## src/rtl/uart_frame_tx.sv

```systemverilog
// UART frame transmitter: input FIFO feeding a start/data/parity/stop/gap serialiser.
// Latency: a byte accepted at edge E into an idle, empty unit is popped at E+1; txd falls at E+2.
// Backpressure: in_ready = FIFO not full (from the registered count); a push is refused when full, even if a pop occurs on the same edge.
//
// Ports:
//   clk         in   clock, all logic on rising edge
//   rst         in   synchronous reset, active-high
//   in_data     in   [DATA_BITS] byte to send, LSB first on the line
//   in_valid    in   in_data valid
//   in_ready    out  FIFO can accept (not full)
//   txd         out  serial line, idle high, registered
//   busy        out  serialiser active or FIFO non-empty (registered)
//   fifo_count  out  entries currently held in the FIFO
//   frame_done  out  1-cycle pulse on the line's last cycle of the last stop bit

// Generic synchronous FIFO used as the transmitter's input queue.
// Latency: a pushed entry is visible on o_pop_dat the cycle after the push.
// Backpressure: o_push_rdy is low while full; pops on an empty FIFO are ignored.
module uart_frame_tx_fifo #(
    parameter int W     = 8,
    parameter int DEPTH = 16,
    parameter int AW    = $clog2(DEPTH)
) (
    input  logic          i_clk,
    input  logic          i_rst,
    input  logic          i_push_vld,
    input  logic [W-1:0]  i_push_dat,
    output logic          o_push_rdy,
    input  logic          i_pop,
    output logic [W-1:0]  o_pop_dat,
    output logic          o_empty,
    output logic [AW:0]   o_count
);
    localparam logic [AW:0] FULL_CNT = (AW+1)'(DEPTH);

    logic [W-1:0]  r_mem [DEPTH];
    logic [AW-1:0] r_wr_ptr;
    logic [AW-1:0] r_rd_ptr;
    logic [AW:0]   r_count;
    logic          w_push;
    logic          w_pop;

    // Full/empty come from the registered count only, so a pop on the
    // same edge never opens room for a push on a full FIFO.
    assign o_push_rdy = (r_count != FULL_CNT);
    assign o_empty    = (r_count == '0);
    assign w_push     = i_push_vld && o_push_rdy;
    assign w_pop      = i_pop && !o_empty;
    assign o_pop_dat  = r_mem[r_rd_ptr];
    assign o_count    = r_count;

    always_ff @(posedge i_clk) begin
        if (w_push) begin
            r_mem[r_wr_ptr] <= i_push_dat;
        end
    end

    // DEPTH is a power of two, so the pointers wrap naturally; the count
    // tells full from empty when the pointers are equal.
    always_ff @(posedge i_clk) begin
        if (i_rst) begin
            r_wr_ptr <= '0;
            r_rd_ptr <= '0;
            r_count  <= '0;
        end else begin
            if (w_push) begin
                r_wr_ptr <= r_wr_ptr + 1'b1;
            end
            if (w_pop) begin
                r_rd_ptr <= r_rd_ptr + 1'b1;
            end
            case ({w_push, w_pop})
                2'b10:   r_count <= r_count + 1'b1;
                2'b01:   r_count <= r_count - 1'b1;
                default: r_count <= r_count;
            endcase
        end
    end
endmodule

module uart_frame_tx #(
    parameter int CLK_PER_BIT = 5,
    parameter int DATA_BITS   = 8,
    parameter int PARITY      = 0,
    parameter int STOP_BITS   = 1,
    parameter int GAP_BITS    = 0,
    parameter int FIFO_DEPTH  = 16
) (
    input  logic                          clk,
    input  logic                          rst,
    input  logic [DATA_BITS-1:0]          in_data,
    input  logic                          in_valid,
    output logic                          in_ready,
    output logic                          txd,
    output logic                          busy,
    output logic [$clog2(FIFO_DEPTH):0]   fifo_count,
    output logic                          frame_done
);
    localparam int CW = $clog2(FIFO_DEPTH);
    localparam int TW = (CLK_PER_BIT > 1) ? $clog2(CLK_PER_BIT) : 1;

    localparam logic [TW-1:0] TMR_LOAD  = TW'(CLK_PER_BIT - 1);
    localparam logic [3:0]    DATA_LAST = 4'(DATA_BITS - 1);
    localparam logic [3:0]    STOP_LAST = 4'(STOP_BITS - 1);
    localparam logic [3:0]    GAP_LAST  = 4'((GAP_BITS > 0) ? GAP_BITS - 1 : 0);
    localparam logic          PAR_ODD   = (PARITY == 2);

    typedef enum logic [2:0] {
        S_IDLE,
        S_START,
        S_DATA,
        S_PARITY,
        S_STOP,
        S_GAP
    } state_t;

    state_t                 r_state;
    logic [TW-1:0]          r_tmr;
    logic [3:0]             r_bit;
    logic [DATA_BITS-1:0]   r_shift;
    logic                   r_par;
    logic                   r_txd;
    logic                   r_busy;
    logic                   r_frame_done;

    logic                   w_fifo_rdy;
    logic                   w_fifo_empty;
    logic [DATA_BITS-1:0]   w_fifo_dat;
    logic [CW:0]            w_fifo_cnt;
    logic                   w_bit_end;
    logic                   w_stop_done;
    logic                   w_gap_done;
    logic                   w_frame_end;
    logic                   w_pop;

    uart_frame_tx_fifo #(
        .W     (DATA_BITS),
        .DEPTH (FIFO_DEPTH),
        .AW    (CW)
    ) u_fifo (
        .i_clk      (clk),
        .i_rst      (rst),
        .i_push_vld (in_valid),
        .i_push_dat (in_data),
        .o_push_rdy (w_fifo_rdy),
        .i_pop      (w_pop),
        .o_pop_dat  (w_fifo_dat),
        .o_empty    (w_fifo_empty),
        .o_count    (w_fifo_cnt)
    );

    // The bit timer runs CLK_PER_BIT-1 down to 0; zero marks a bit's last cycle.
    assign w_bit_end   = (r_tmr == '0);
    assign w_stop_done = (r_state == S_STOP) && w_bit_end && (r_bit == STOP_LAST);
    assign w_gap_done  = (r_state == S_GAP)  && w_bit_end && (r_bit == GAP_LAST);
    assign w_frame_end = (GAP_BITS == 0) ? w_stop_done : w_gap_done;

    // Pop either from idle or at the very last cycle of a frame, which
    // chains the next frame straight into START with no idle cycle.
    assign w_pop = !w_fifo_empty && ((r_state == S_IDLE) || w_frame_end);

    always_ff @(posedge clk) begin
        if (rst) begin
            r_state      <= S_IDLE;
            r_tmr        <= TMR_LOAD;
            r_bit        <= '0;
            r_shift      <= '0;
            r_par        <= 1'b0;
            r_txd        <= 1'b1;
            r_busy       <= 1'b0;
            r_frame_done <= 1'b0;
        end else begin
            // Every output is a flop driven from the current state, so the
            // line trails the state register by exactly one cycle.
            case (r_state)
                S_START:  r_txd <= 1'b0;
                S_DATA:   r_txd <= r_shift[0];
                S_PARITY: r_txd <= r_par;
                default:  r_txd <= 1'b1;
            endcase
            r_busy       <= (r_state != S_IDLE) || !w_fifo_empty;
            // Same one-cycle lag as txd, so the pulse lines up with the
            // final cycle of the last stop bit as seen on the line.
            r_frame_done <= w_stop_done;

            if (w_pop) begin
                r_shift <= w_fifo_dat;
                r_par   <= (^w_fifo_dat) ^ PAR_ODD;
                r_state <= S_START;
                r_tmr   <= TMR_LOAD;
                r_bit   <= '0;
            end else if (r_state != S_IDLE) begin
                if (!w_bit_end) begin
                    r_tmr <= r_tmr - 1'b1;
                end else begin
                    r_tmr <= TMR_LOAD;
                    case (r_state)
                        S_START: begin
                            r_state <= S_DATA;
                            r_bit   <= '0;
                        end
                        S_DATA: begin
                            r_shift <= r_shift >> 1;
                            if (r_bit == DATA_LAST) begin
                                r_bit   <= '0;
                                r_state <= (PARITY != 0) ? S_PARITY : S_STOP;
                            end else begin
                                r_bit <= r_bit + 1'b1;
                            end
                        end
                        S_PARITY: begin
                            r_state <= S_STOP;
                            r_bit   <= '0;
                        end
                        S_STOP: begin
                            if (r_bit == STOP_LAST) begin
                                r_bit   <= '0;
                                r_state <= (GAP_BITS > 0) ? S_GAP : S_IDLE;
                            end else begin
                                r_bit <= r_bit + 1'b1;
                            end
                        end
                        S_GAP: begin
                            if (r_bit == GAP_LAST) begin
                                r_bit   <= '0;
                                r_state <= S_IDLE;
                            end else begin
                                r_bit <= r_bit + 1'b1;
                            end
                        end
                        default: r_state <= S_IDLE;
                    endcase
                end
            end
        end
    end

    assign in_ready   = w_fifo_rdy;
    assign txd        = r_txd;
    assign busy       = r_busy;
    assign fifo_count = w_fifo_cnt;
    assign frame_done = r_frame_done;
endmodule

```

## config.mk

```make
export PLATFORM = asap7
export DESIGN_NAME = uart_frame_tx
export DESIGN_NICKNAME = d
export VERILOG_FILES = /design/src/rtl/uart_frame_tx.sv
export SDC_FILE = /design/constraint.sdc
export NUM_CORES = 1
export LEC_CHECK = 0
export ABC_AREA = 1
export BUFFER_PORTS_ARGS = -buffer_cell BUFx2_ASAP7_75t_R
export CORE_MARGIN = 1
export CORE_UTILIZATION = 55
export CORNER = BC
export DETAILED_ROUTE_END_ITERATION = 7
export PLACE_DENSITY_LB_ADDON = 0.1
export SYNTH_ARGS = -nofsm -noshare
export SYNTH_HDL_FRONTEND = slang
export SYNTH_HIERARCHICAL = 1
export SYNTH_MINIMUM_KEEP_SIZE = 0
export SYNTH_SLANG_ARGS = --single-unit
```

## constraint.sdc

```tcl
# times in ps, capacitances in fF
create_clock -name clk -period 680 [get_ports clk]
set_input_delay 34 -clock clk [delete_from_list [all_inputs] [get_ports clk]]
set_output_delay 34 -clock clk [all_outputs]
set_load 2 [all_outputs]
```

==> metrics.md, run 1 <==
| Metric | Value |
|---|---|
| Via count | `7873` |
| Hold path cells | `3` |
| Rows | `between 50 and 60` |
| Syn_nets | `a little over 1000` |
| Leakage | `~87 nW` |
| Clock Tree Buf Depth | `2` |
| Commonest non-fill, non-tap cell in the layout | `DFFHQNx1` |
| Post-route ant nets | `0` |
| Core Util, Final | `59.4%` |
| Fraction of registers with async set/reset | `0%` |
| Root Driver | `BUFx4` |
| YS warnings | `33` |
| Fmax | `2300 MHz` |
| CTS tree | `built` |
| Final Worst Setup Slack | `246 ps` |
| WL per Instance | `2.13 um` |
| Detailed placer's ending HPWL | `about 1600 um` |
| Largest net degree at the start of global routing | `68` |
| Tot GR Track Use | `a little under 10%` |
| Clock Latency Late Sink | `64 ps` |
| Post-synth top area share | `38.4%` |
| Initial core utilization | `56.6%` |
| WP data arrival | `484 ps` |
| Setup WS pre-CTS | `between 200 and 300 ps` |
| Router iterations before antenna repair | `4` |
| Min Tclk post-route | `434 ps` |
| Total power | `0.00169 W` |
| Largest family of logic cells by synthesized area | `compound AO/OA/AOI/OAI gates` |
| Distinct cell type count after synthesis | `33` |
| RSZ-0062 raised after global routing | `false` |
| Hold Crit Class | `primary input to register` |
| H-tree depth | `4` |
| Reg2reg end | `r_par` |
| Sequential cell area | `48.7 sq um` |
| Outcome | `finished, final reports clean` |
| Post-Syn Area per Cell | `0.126 sq um` |
| CP required | `730 ps` |
| Final Max Slew Viols | `0` |
| Max VDD drop | `0.00356 V` |
| Area Overhead vs Synth | `5.11%` |
| Worst setup SP type | `register` |
| Top cells by area, synth | `DFFHQNx1 (38%), NAND2x1 (10%), OA21x2 (9.6%), AO21x1 (9.2%), NOR2x1 (6.9%)` |
| Die Ht | `17.2 um` |
| Total gr overflow | `0` |
| # Post-CTS Setup Buffers | `0` |
| Post-Syn Instances | `1010` |
| Final hold violations | `0` |
| Drt drc | `0` |
| Adder-cell share of the synthesized area | `less than 1%` |
| Clock skew | `between 5 and 6 ps` |
| I/O Pins | `20` |
| Synth Flop Type | `DFFHQNx1` |
| Hold path startpoint | `rst` |
| Power Dens Cells | `around 13000 nW/um^2` |
| Drt initial violations | `96` |
| Number of global-route vias before repair | `~7100` |
| R2R setup slack | `246 ps` |
| Layout cell share with drive strength beyond 1 | `24.2%` |
| Crit Path Class | `register to register` |
| I/O Buffers | `19` |
| ANT cells | `0` |
| Dominant cell type by area after synthesis | `DFFHQNx1` |
| Gp weighted congestion | `~0.56` |
| Die X | `17.2 um` |
| Core area | `about 220 sq um` |
| Final period util | `around 64%` |
| Critical Path End Type | `register` |
| Max-slew headroom | `45.0%` |
| Max Cap Viol | `0` |
| Worst Reg-to-Reg Cells | `12` |
| Post-synthesis xor/xnor area fraction | `under 10%` |
| Sequential area share after synthesis | `a little under two fifths` |
| Simple-Gate Fraction of Synth Area | `around a quarter` |
| Multi-input logic area | `~70 sq um` |
| Hold EP | `r_shift[4]` |
| Final setup fails | `0` |
| Setup_tns | `0 ps` |
| First-pass GRT wire length | `3700 um` |
| Post-Route WL | `2360 um` |
| Reg clk slew, reported paths | `~14 ps` |
| Least-Margin Pin Slew | `between 150 and 200 ps` |
| Sinks on the clock net | `167` |
| Fill cells | `1246` |
| Compound-Gate Fraction of Synth Area | `a little over a quarter` |
| Nets | `around 1000` |
| CTS buffer count | `17` |
| Most frequent cells in the layout | `DFFHQNx1 (167), NAND2x1 (151), AO21x1 (134), OA21x2 (120), NOR2x1 (100)` |
| Flops & latches, synth | `167` |
| Area of the mapped netlist | `127 sq um` |
| Die area | `296 sq um` |
| CP Max Fanout | `67` |
| Vias per cell | `7.09` |
metal layers:
metal	wire (um)	vias up	track usage [%]
M7	0	-	0
M6	0	0	0
M5	26	0	1.63
M4	142	19	2.36
M3	1140	319	19.0
M2	1060	4310	24.4
M1	-	3225	-
Yosys cell counts (all sizes together) (7+ instances only):
cell type	n
AND2	23
AND3	22
NOR2	105
OAI22	10
NAND3	11
AOI21	55
OA21	120
XOR2	7
AO21	134
BUF	65
NAND2	173
DFFHQN	167
OAI21	15
INV	91
layout make-up:
type	instances	area share [%]
clock inverters	10	1.55
flip-flops and latches	167	36.5
repair buffers	24	1.40
clock buffers	22	3.92
multi-input cells	687	51.1
inverters	91	3.14
well taps	110	2.40
through the flow:
step | instances | instance area, sq um | hold slack, ps
floorplan | 1010 | 127 | 28.7
global placement | 1078 | 126 | 38.3
detailed placement | 1078 | 126 | 38.2
CTS | 1111 | 133 | 1.16
global route | 1111 | 133 | 0.677
finish | 1111 | 133 | 2.50
worst max-delay path by stage:
stage,start,endpoint,slack [ps],cells after the start
floorplan,r_tmr[0],u_fifo/o_count[3],329,15
finish,register,r_par,246,12
CTS,register,r_par,268,12
detailed placement,register,r_par,269,12
global placement,register,r_par,273,12
global route,register,r_par,237,12
sequential cells by signal, summed over array words and instances (netlist names), named ones only:
| signal | flops |
|---|---|
| txd | 1 |
| u_fifo/r_mem | 128 |
| r_par | 1 |
| r_bit | 4 |
| u_fifo/r_rd_ptr | 4 |
| frame_done | 1 |
| busy | 1 |
| r_state | 3 |
| u_fifo/o_count | 5 |
| r_tmr | 3 |
| u_fifo/r_wr_ptr | 4 |
| r_shift | 8 |
repair_timing:
action	4_1_cts	5_1_grt
hold endpoints to repair	8	0
resized for setup	0	0
hold buffers	1	0
kinds of logic (layout without fill, tap and decap cells):
logic type | after synthesis | after routing
compound gates | 335 | 335
xor+xnor | 10 | 10
fa+ha+maj | 2 | 2
buf+inv | 156 | 147
flops | 167 | 167
simple gates | 340 | 340
critical path, cell delays in order (launching register included):
cell	delay, ps
DFFHQNx1	36
BUFx3	44
INVx1	83
BUFx3	51
AO21x1	29
AO21x1	17
NAND2x1	10
NOR2x1	9
OAI22x1	19
XOR2x2	29
XNOR2x2	25
XOR2x2	20
OAI22x1	8
report_power, final:
group	internal [W]	total (W)	switching (W)
combinational	0.000344	0.000731	0.000387
clock	0.000232	0.000395	0.000163
sequential	0.000504	0.000560	0.0000561
total	0.00108	0.00169	0.000607
(Power assumes the default switching activity.)
==> run 2, diff against run 1 <==
--- a/config.mk
+++ b/config.mk
@@ -5,7 +5,7 @@
 export SDC_FILE = /design/constraint.sdc
 export NUM_CORES = 1
 export LEC_CHECK = 0
-export ABC_AREA = 1
+export ABC_AREA = 0
 export BUFFER_PORTS_ARGS = -buffer_cell BUFx2_ASAP7_75t_R
 export CORE_MARGIN = 1
 export CORE_UTILIZATION = 55
==> constraint.sdc (replaced) <==
# times in ps, capacitances in fF
create_clock -name clk -period 400 [get_ports clk]
set_input_delay 20 -clock clk [delete_from_list [all_inputs] [get_ports clk]]
set_output_delay 20 -clock clk [all_outputs]
set_load 2 [all_outputs]
==> metrics.md, run 2 <==
| Metric | Value |
|---|---|
| Leakage | `79.9 nW (was 86.8 nW)` |
| Drt drc | `0 (unchanged)` |
| Post-Syn Area per Cell | `0.126 sq um (about the same)` |
| Die area | `282 sq um (was 296 sq um)` |
| Fill cells | `1097 (was 1246)` |
| Number of global-route vias before repair | `7157 (was 7075)` |
| CTS tree | `built (unchanged)` |
| Area of the mapped netlist | `120 sq um (was 127 sq um)` |
| YS warnings | `33 (unchanged)` |
| Die X | `16.8 um (was 17.2 um)` |
| Router iterations before antenna repair | `4 (unchanged)` |
| Max VDD drop | `0.00656 V (was 0.00356 V)` |
| Reg clk slew, reported paths | `13 ps (was 14 ps)` |
| WL per Instance | `2.05 um (was 2.13 um)` |
| Non-filler cells, final | `1062 (was 1111)` |
| RSZ-0062 raised after global routing | `false (unchanged)` |
| Clock skew | `5.11 ps (was 5.10 ps)` |
| Max-slew headroom | `63.2% (was 45.0%)` |
| Clock Latency Late Sink | `64 ps (about the same)` |
| Outcome | `finished, final reports clean (unchanged)` |
| Fraction of registers with async set/reset | `0% (unchanged)` |
| WP buf/inv | `3 (unchanged)` |
| Crit-path leading delay family | `simple AND/OR/NAND/NOR gates (was buffers and inverters)` |
| Clock Tree Buf Depth | `2 (unchanged)` |
| Final period util | `92.0% (was 63.9%)` |
| # hold bufs at CTS | `13 (was 1)` |
| Sequential area share after synthesis | `40.5% (was 38.4%)` |
| CTS buffer count | `17 (unchanged)` |
| Top cells by area, synth | `DFFHQNx1 (40%), AO21x1 (11%), NOR2x1 (8.4%), NAND2x1 (6.9%), OA211x2 (6.6%) (was DFFHQNx1 (38%), NAND2x1 (10%), OA21x2 (9.6%), AO21x1 (9.2%), NOR2x1 (6.9%))` |
| Post-synth top area share | `40.5% (was 38.4%)` |
| ANT cells | `0 (unchanged)` |
| H-tree depth | `4 (unchanged)` |
| WP data arrival | `423 ps (was 484 ps)` |
| Worst setup SP type | `register (unchanged)` |
| Most frequent cells in the layout | `DFFHQNx1 (166), AO21x1 (145), NOR2x1 (115), NAND2x1 (95), INVx1 (93) (was DFFHQNx1 (167), NAND2x1 (151), AO21x1 (134), OA21x2 (120), NOR2x1 (100))` |
| CP required | `455 ps (was 730 ps)` |
| Largest net degree at the start of global routing | `49 (was 68)` |
| Critical-path cell list | `AND4x1 > AND4x1 > OAI21x1 > INVx2 > INVx1 > AOI21x1 > OA21x2 > FAx1 > INVx1 > FAx1 > NAND2x1 > OA221x2 > AO31x2 > XNOR2x2 > AND2x2 (was BUFx3 > INVx1 > BUFx3 > AO21x1 > AO21x1 > NAND2x1 > NOR2x1 > OAI22x1 > XOR2x2 > XNOR2x2 > XOR2x2 > OAI22x1)` |
| CP Max Fanout | `13 (was 67)` |
| Hold Crit Class | `primary input to register (unchanged)` |
| Final Max Slew Viols | `0 (unchanged)` |
| Layout cell share with drive strength beyond 1 | `26.0% (was 24.2%)` |
| Final setup fails | `0 (unchanged)` |
| Post-Syn Instances | `955 (was 1010)` |
| Post-CTS sizing | `0 (unchanged)` |
| Tot GR Track Use | `9.42% (was 9.74%)` |
| Distinct cell type count after synthesis | `38 (was 33)` |
| Critical Path End Type | `register (unchanged)` |
| Synth Flop Type | `DFFHQNx1 (unchanged)` |
| Core area | `215 sq um (was 225 sq um)` |
| Die Ht | `16.8 um (was 17.2 um)` |
| # Post-CTS Setup Buffers | `0 (unchanged)` |
| Max Cap Viol | `0 (unchanged)` |
| Final Worst Setup Slack | `32.1 ps (was 246 ps)` |
| Setup_tns | `0 ps (unchanged)` |
| Most numerous cell in the Yosys netlist | `DFFHQNx1 (unchanged)` |
| First-pass GRT wire length | `3440 um (was 3700 um)` |
| Vias per cell | `7.28 (was 7.09)` |
| I/O Pins | `20 (unchanged)` |
| Syn_nets | `968 (was 1023)` |
| Gp weighted congestion | `0.560 (was 0.561)` |
| Setup WS pre-CTS | `29.7 ps (was 269 ps)` |
| Multi-input logic area | `59.6 sq um (was 68.2 sq um)` |
| Initial core utilization | `56.0% (was 56.6%)` |
| Detailed placer's ending HPWL | `1420 um (was 1570 um)` |
| Crit path largest cell delay | `54 ps (was 83 ps)` |
| Via count | `7736 (was 7873)` |
| Max reg flops | `128 (unchanged)` |
| Least-Margin Pin Slew | `118 ps (was 176 ps)` |
| I/O Buffers | `19 (unchanged)` |
| Post-route ant nets | `0 (unchanged)` |
| Total gr overflow | `0 (unchanged)` |
| Power Dens Cells | `21600 nW/um^2 (was 12600 nW/um^2)` |
| CP max stage cell | `DFFHQNx1 (was INVx1)` |
| Placed cell count | `1016 (was 1078)` |
| Commonest cells post-synth | `DFFHQNx1 (167), AO21x1 (145), NOR2x1 (115) (was DFFHQNx1 (167), NAND2x1 (151), AO21x1 (134))` |
| Commonest non-fill, non-tap cell in the layout | `DFFHQNx1 (unchanged)` |
| Crit Path Class | `register to register (unchanged)` |
| Most flops, register | `u_fifo/r_mem (unchanged)` |
| Min Tclk post-route | `368 ps (was 434 ps)` |
| Final hold violations | `0 (unchanged)` |
| Rows | `54 (was 55)` |
| Fmax | `2720 MHz (was 2300 MHz)` |
| Dominant cell type by area after synthesis | `DFFHQNx1 (unchanged)` |
| Root Driver | `BUFx4 (unchanged)` |
| Area Overhead vs Synth | `3.45% (was 5.11%)` |
| Post-Route WL | `2180 um (was 2360 um)` |
| Drt initial violations | `186 (was 96)` |
| Sequential cell area | `48.7 sq um (about the same)` |
| Flops & latches, synth | `167 (unchanged)` |
| Sinks on the clock net | `167 (unchanged)` |
| Nets | `954 (was 1001)` |
==> run 2: cell types whose count changed after synthesis, sizes merged, moves of 6 or more <==
| cell | change |
|---|---|
| NAND2 | -78 |
| BUF | +11 |
| OA21 | -81 |
| NOR2 | +10 |
| OR2 | +14 |
| AOI21 | -44 |
| AO21 | +14 |
| OAI22 | -10 |
| XNOR2 | +8 |
| NAND3 | -10 |
| OR3 | +26 |
| AND4 | +15 |
| OA211 | +68 |
| XOR2 | -6 |
==> run 2: worst min-delay path, stage by stage <==
cell and delay (ps):
BUFx2 11, BUFx2 25, OA21x2 21
==> run 2: through the flow <==
step / power, W / hold slack, ps / utilization, % / cell area, sq um
finish: 0.00269 / 3.27 / 57.9 / 124
CTS: 0.00270 / 1.67 / 57.9 / 124
global placement: 0.00212 / 36.5 / 55.0 / 118
detailed placement: 0.00213 / 36.7 / 55.0 / 118
floorplan: 0.00206 / 14.7 / - / 120
global route: 0.00277 / 0.0538 / 57.9 / 124
==> run 2: worst paths after layout <==
kind,startpoint,slack [ps],cells past startpoint,endpoint
worst max-delay path,r_tmr[0],32,15,u_fifo/o_count[3]
worst min-delay path,in_data[4],3,3,u_fifo/r_mem[1][4]
worst max register to register,r_tmr[0],32,15,u_fifo/o_count[3]
worst min register to register,u_fifo/r_rd_ptr[2],40,1,u_fifo/r_rd_ptr[2]
==> run 2: metal layers <==
metal / up-vias / share of wire, % / global-route usage [%] / routed length [um]
M2: 4242 / 41 / 21.5 / 886
M7: - / 0 / 0 / 0
M1: 3122 / - / - / -
M5: 0 / 1.1 / 1.79 / 25
M3: 345 / 52 / 20.2 / 1130
M6: 0 / 0 / 0 / 0
M4: 27 / 6.3 / 2.07 / 138
==> run 2: area by class of cell <==
cell class	instances	share of cell area (%)
Tap cell	108	2.53
Sequential cell	167	39.1
Timing Repair Buffer	43	2.73
Inverter	96	3.44
Multi-Input combinational cell	616	47.9
Clock inverter	8	0.562
Clock buffer	24	3.68
==> run 2: cells by family after synthesis <==
logic type	count (synthesis)	synth area share, %
simple gates	319	23.9
xor+xnor	12	1.60
fa+ha+maj	2	0.339
flops	167	40.5
buf+inv	172	9.95
compound gates	283	23.7
==> run 2: where the power goes <==
| group | switching (W) | internal [W] |
|---|---|---|
| sequential | 0.000123 | 0.000879 |
| clock | 0.000250 | 0.000325 |
| combinational | 0.000494 | 0.000622 |
| total | 0.000867 | 0.00183 |
==> run 3, diff against run 2 <==
--- a/config.mk
+++ b/config.mk
@@ -8,7 +8,7 @@
 export ABC_AREA = 0
 export BUFFER_PORTS_ARGS = -buffer_cell BUFx2_ASAP7_75t_R
 export CORE_MARGIN = 1
-export CORE_UTILIZATION = 55
+export CORE_UTILIZATION = 50
 export CORNER = BC
 export DETAILED_ROUTE_END_ITERATION = 7
 export PLACE_DENSITY_LB_ADDON = 0.1
==> metrics.md, run 3 (synthesis results as in run 2) <==
| Metric | Value |
|---|---|
| Max-slew headroom | `60.3% (was 63.2%)` |
| Final instance area | `126 sq um (was 124 sq um)` |
| DP Area | `118 sq um (about the same)` |
| Drt initial violations | `115 (was 186)` |
| First-pass GRT wire length | `3420 um (was 3440 um)` |
| Critical Path End Type | `register (unchanged)` |
| Area Overhead vs Synth | `4.84% (was 3.45%)` |
| CTS buffer count | `17 (unchanged)` |
| Initial core utilization | `50.6% (was 56.0%)` |
| Router iterations before antenna repair | `3 (was 4)` |
| I/O Pins | `20 (unchanged)` |
| Nets | `958 (was 954)` |
| WP data arrival | `417 ps (was 423 ps)` |
| Post-Route WL | `2150 um (was 2180 um)` |
| Die X | `17.5 um (was 16.8 um)` |
| Number of global-route vias before repair | `7043 (was 7157)` |
| Detailed placer's ending HPWL | `1450 um (was 1420 um)` |
| Min Tclk post-route | `363 ps (was 368 ps)` |
| Worst Reg-to-Reg Cells | `15 (unchanged)` |
| I/O Buffers | `19 (unchanged)` |
| Non-filler cells, final | `1072 (was 1062)` |
| Commonest non-fill, non-tap cell in the layout | `DFFHQNx1 (unchanged)` |
| Clock Tree Buf Depth | `2 (unchanged)` |
| Reg clk slew, reported paths | `14 ps (was 13 ps)` |
| Core area | `238 sq um (was 215 sq um)` |
| CP required | `454 ps (was 455 ps)` |
| Power Dens Cells | `22100 nW/um^2 (was 21600 nW/um^2)` |
| R2R setup slack | `37 ps (was 32 ps)` |
| WL per Instance | `2.01 um (was 2.05 um)` |
| Final hold violations | `0 (unchanged)` |
| Least-Margin Pin Slew | `127 ps (was 118 ps)` |
| ANT cells | `0 (unchanged)` |
| Leakage | `81.1 nW (was 79.9 nW)` |
| Root Driver | `BUFx4 (unchanged)` |
| Hold path startpoint | `in_data[0] (was in_data[4])` |
| Total gr overflow | `0 (unchanged)` |
| Via count | `7668 (was 7736)` |
| Final setup fails | `0 (unchanged)` |
| Gp weighted congestion | `0.530 (was 0.560)` |
| Largest net degree at the start of global routing | `49 (unchanged)` |
| Final period util | `90.7% (was 92.0%)` |
| Max reg flops | `128 (unchanged)` |
| Clock Latency Late Sink | `64 ps (about the same)` |
| Hold EP | `u_fifo/r_mem[1][0] (was u_fifo/r_mem[1][4])` |
| Max Cap Viol | `0 (unchanged)` |
| Fmax | `2760 MHz (was 2720 MHz)` |
| Sinks on the clock net | `167 (unchanged)` |
| RSZ-0062 raised after global routing | `false (unchanged)` |
| Die area | `307 sq um (was 282 sq um)` |
| Most flops, register | `u_fifo/r_mem (unchanged)` |
| Crit Path Class | `register to register (unchanged)` |
| Post-route ant nets | `0 (unchanged)` |
| Reg2reg end | `u_fifo/o_count[3] (unchanged)` |
| H-tree depth | `4 (unchanged)` |
| CP Max Fanout | `12 (was 13)` |
| Most frequent cells in the layout | `DFFHQNx1 (166), AO21x1 (145), NOR2x1 (115), NAND2x1 (95), INVx1 (93) (unchanged)` |
| Worst setup SP type | `register (unchanged)` |
| Outcome | `finished, final reports clean (unchanged)` |
| Final Max Slew Viols | `0 (unchanged)` |
| Vias per cell | `7.15 (was 7.28)` |
| Rows | `57 (was 54)` |
| Max VDD drop | `0.00749 V (was 0.00656 V)` |
| RR Startpoint | `r_tmr[0] (unchanged)` |
| Setup_tns | `0 ps (unchanged)` |
| CTS tree | `built (unchanged)` |
| Drt drc | `0 (unchanged)` |
| Die Ht | `17.5 um (was 16.8 um)` |
| Total power | `0.00278 W (was 0.00269 W)` |
| Hold Crit Class | `primary input to register (unchanged)` |
| Placed cell count | `1021 (was 1016)` |
| Layout cell share with drive strength beyond 1 | `26.3% (was 26.0%)` |
| Hold path cells | `3 (unchanged)` |
| Clock skew | `5.07 ps (was 5.11 ps)` |
| Tot GR Track Use | `8.71% (was 9.42%)` |
## run 3: worst max path at each step
| stage | slack [ps] | startpoint | cells past startpoint | end |
|---|---|---|---|---|
| floorplan | 38 | u_fifo/o_count[2] | 18 | u_fifo/o_count[3] |
| global placement | 41 | r_tmr[0] | 15 | u_fifo/o_count[3] |
| detailed placement | 37 | r_tmr[0] | 15 | u_fifo/o_count[3] |
| CTS | 39 | r_tmr[0] | 15 | u_fifo/o_count[3] |
| global route | 21 | r_tmr[0] | 15 | u_fifo/o_count[3] |
| finish | 37 | r_tmr[0] | 15 | u_fifo/o_count[3] |
## run 3: where the power goes
group / leakage [nW] / switching (W) / internal, W
combinational: 51.7 / 0.000493 / 0.000623
sequential: 23.5 / 0.000121 / 0.000878
clock: 5.96 / 0.000289 / 0.000379
total: 81.1 / 0.000903 / 0.00188
## run 3: critical path, stage by stage, from the launching register on
cell      delay (ps)
DFFHQNx1          54
AND4x1            33
AND4x1            25
OAI21x1           24
INVx2             12
INVx1             18
AOI21x1           15
OA21x2            23
FAx1              18
INVx1             16
FAx1              28
NAND2x1           16
OA221x2           18
AO31x2            17
XNOR2x2           20
AND2x2            14
## run 3: final cells by class
cell class | count | area [sq um]
Fill cell | 1217 | 112
Multi-Input combinational cell | 616 | 59.6
Sequential cell | 167 | 48.7
Clock buffer | 21 | 4.91
Inverter | 96 | 4.29
Timing Repair Buffer | 47 | 3.67
Tap cell | 114 | 3.32
Clock inverter | 11 | 1.57
## run 3: per-stage QoR
stage	worst slack [ps]	utilization [%]	hold slack, ps
2_1_floorplan	38.5	-	14.7
3_3_place_gp	40.7	49.7	37.4
3_5_place_dp	36.8	49.7	37.4
4_1_cts	39.4	52.9	0.288
5_1_grt	21.4	53.1	0.231
6_report	37.3	53.1	2.56
## run 3: routing by layer
layer | track usage (%) | wire length [um] | vias to the layer above
M7 | 0 | 0 | -
M6 | 0 | 0 | 0
M5 | 2.02 | 35 | 0
M4 | 1.86 | 118 | 38
M3 | 18.0 | 1070 | 315
M2 | 20.5 | 932 | 4185
M1 | - | - | 3130
## run 3: timing repair
| action | in CTS | in global routing |
|---|---|---|
| setup buffers | 0 | 0 |
| hold buffers | 13 | 6 |
| resized for setup | 0 | 0 |
| endpoints found under the hold margin | 132 | 16 |
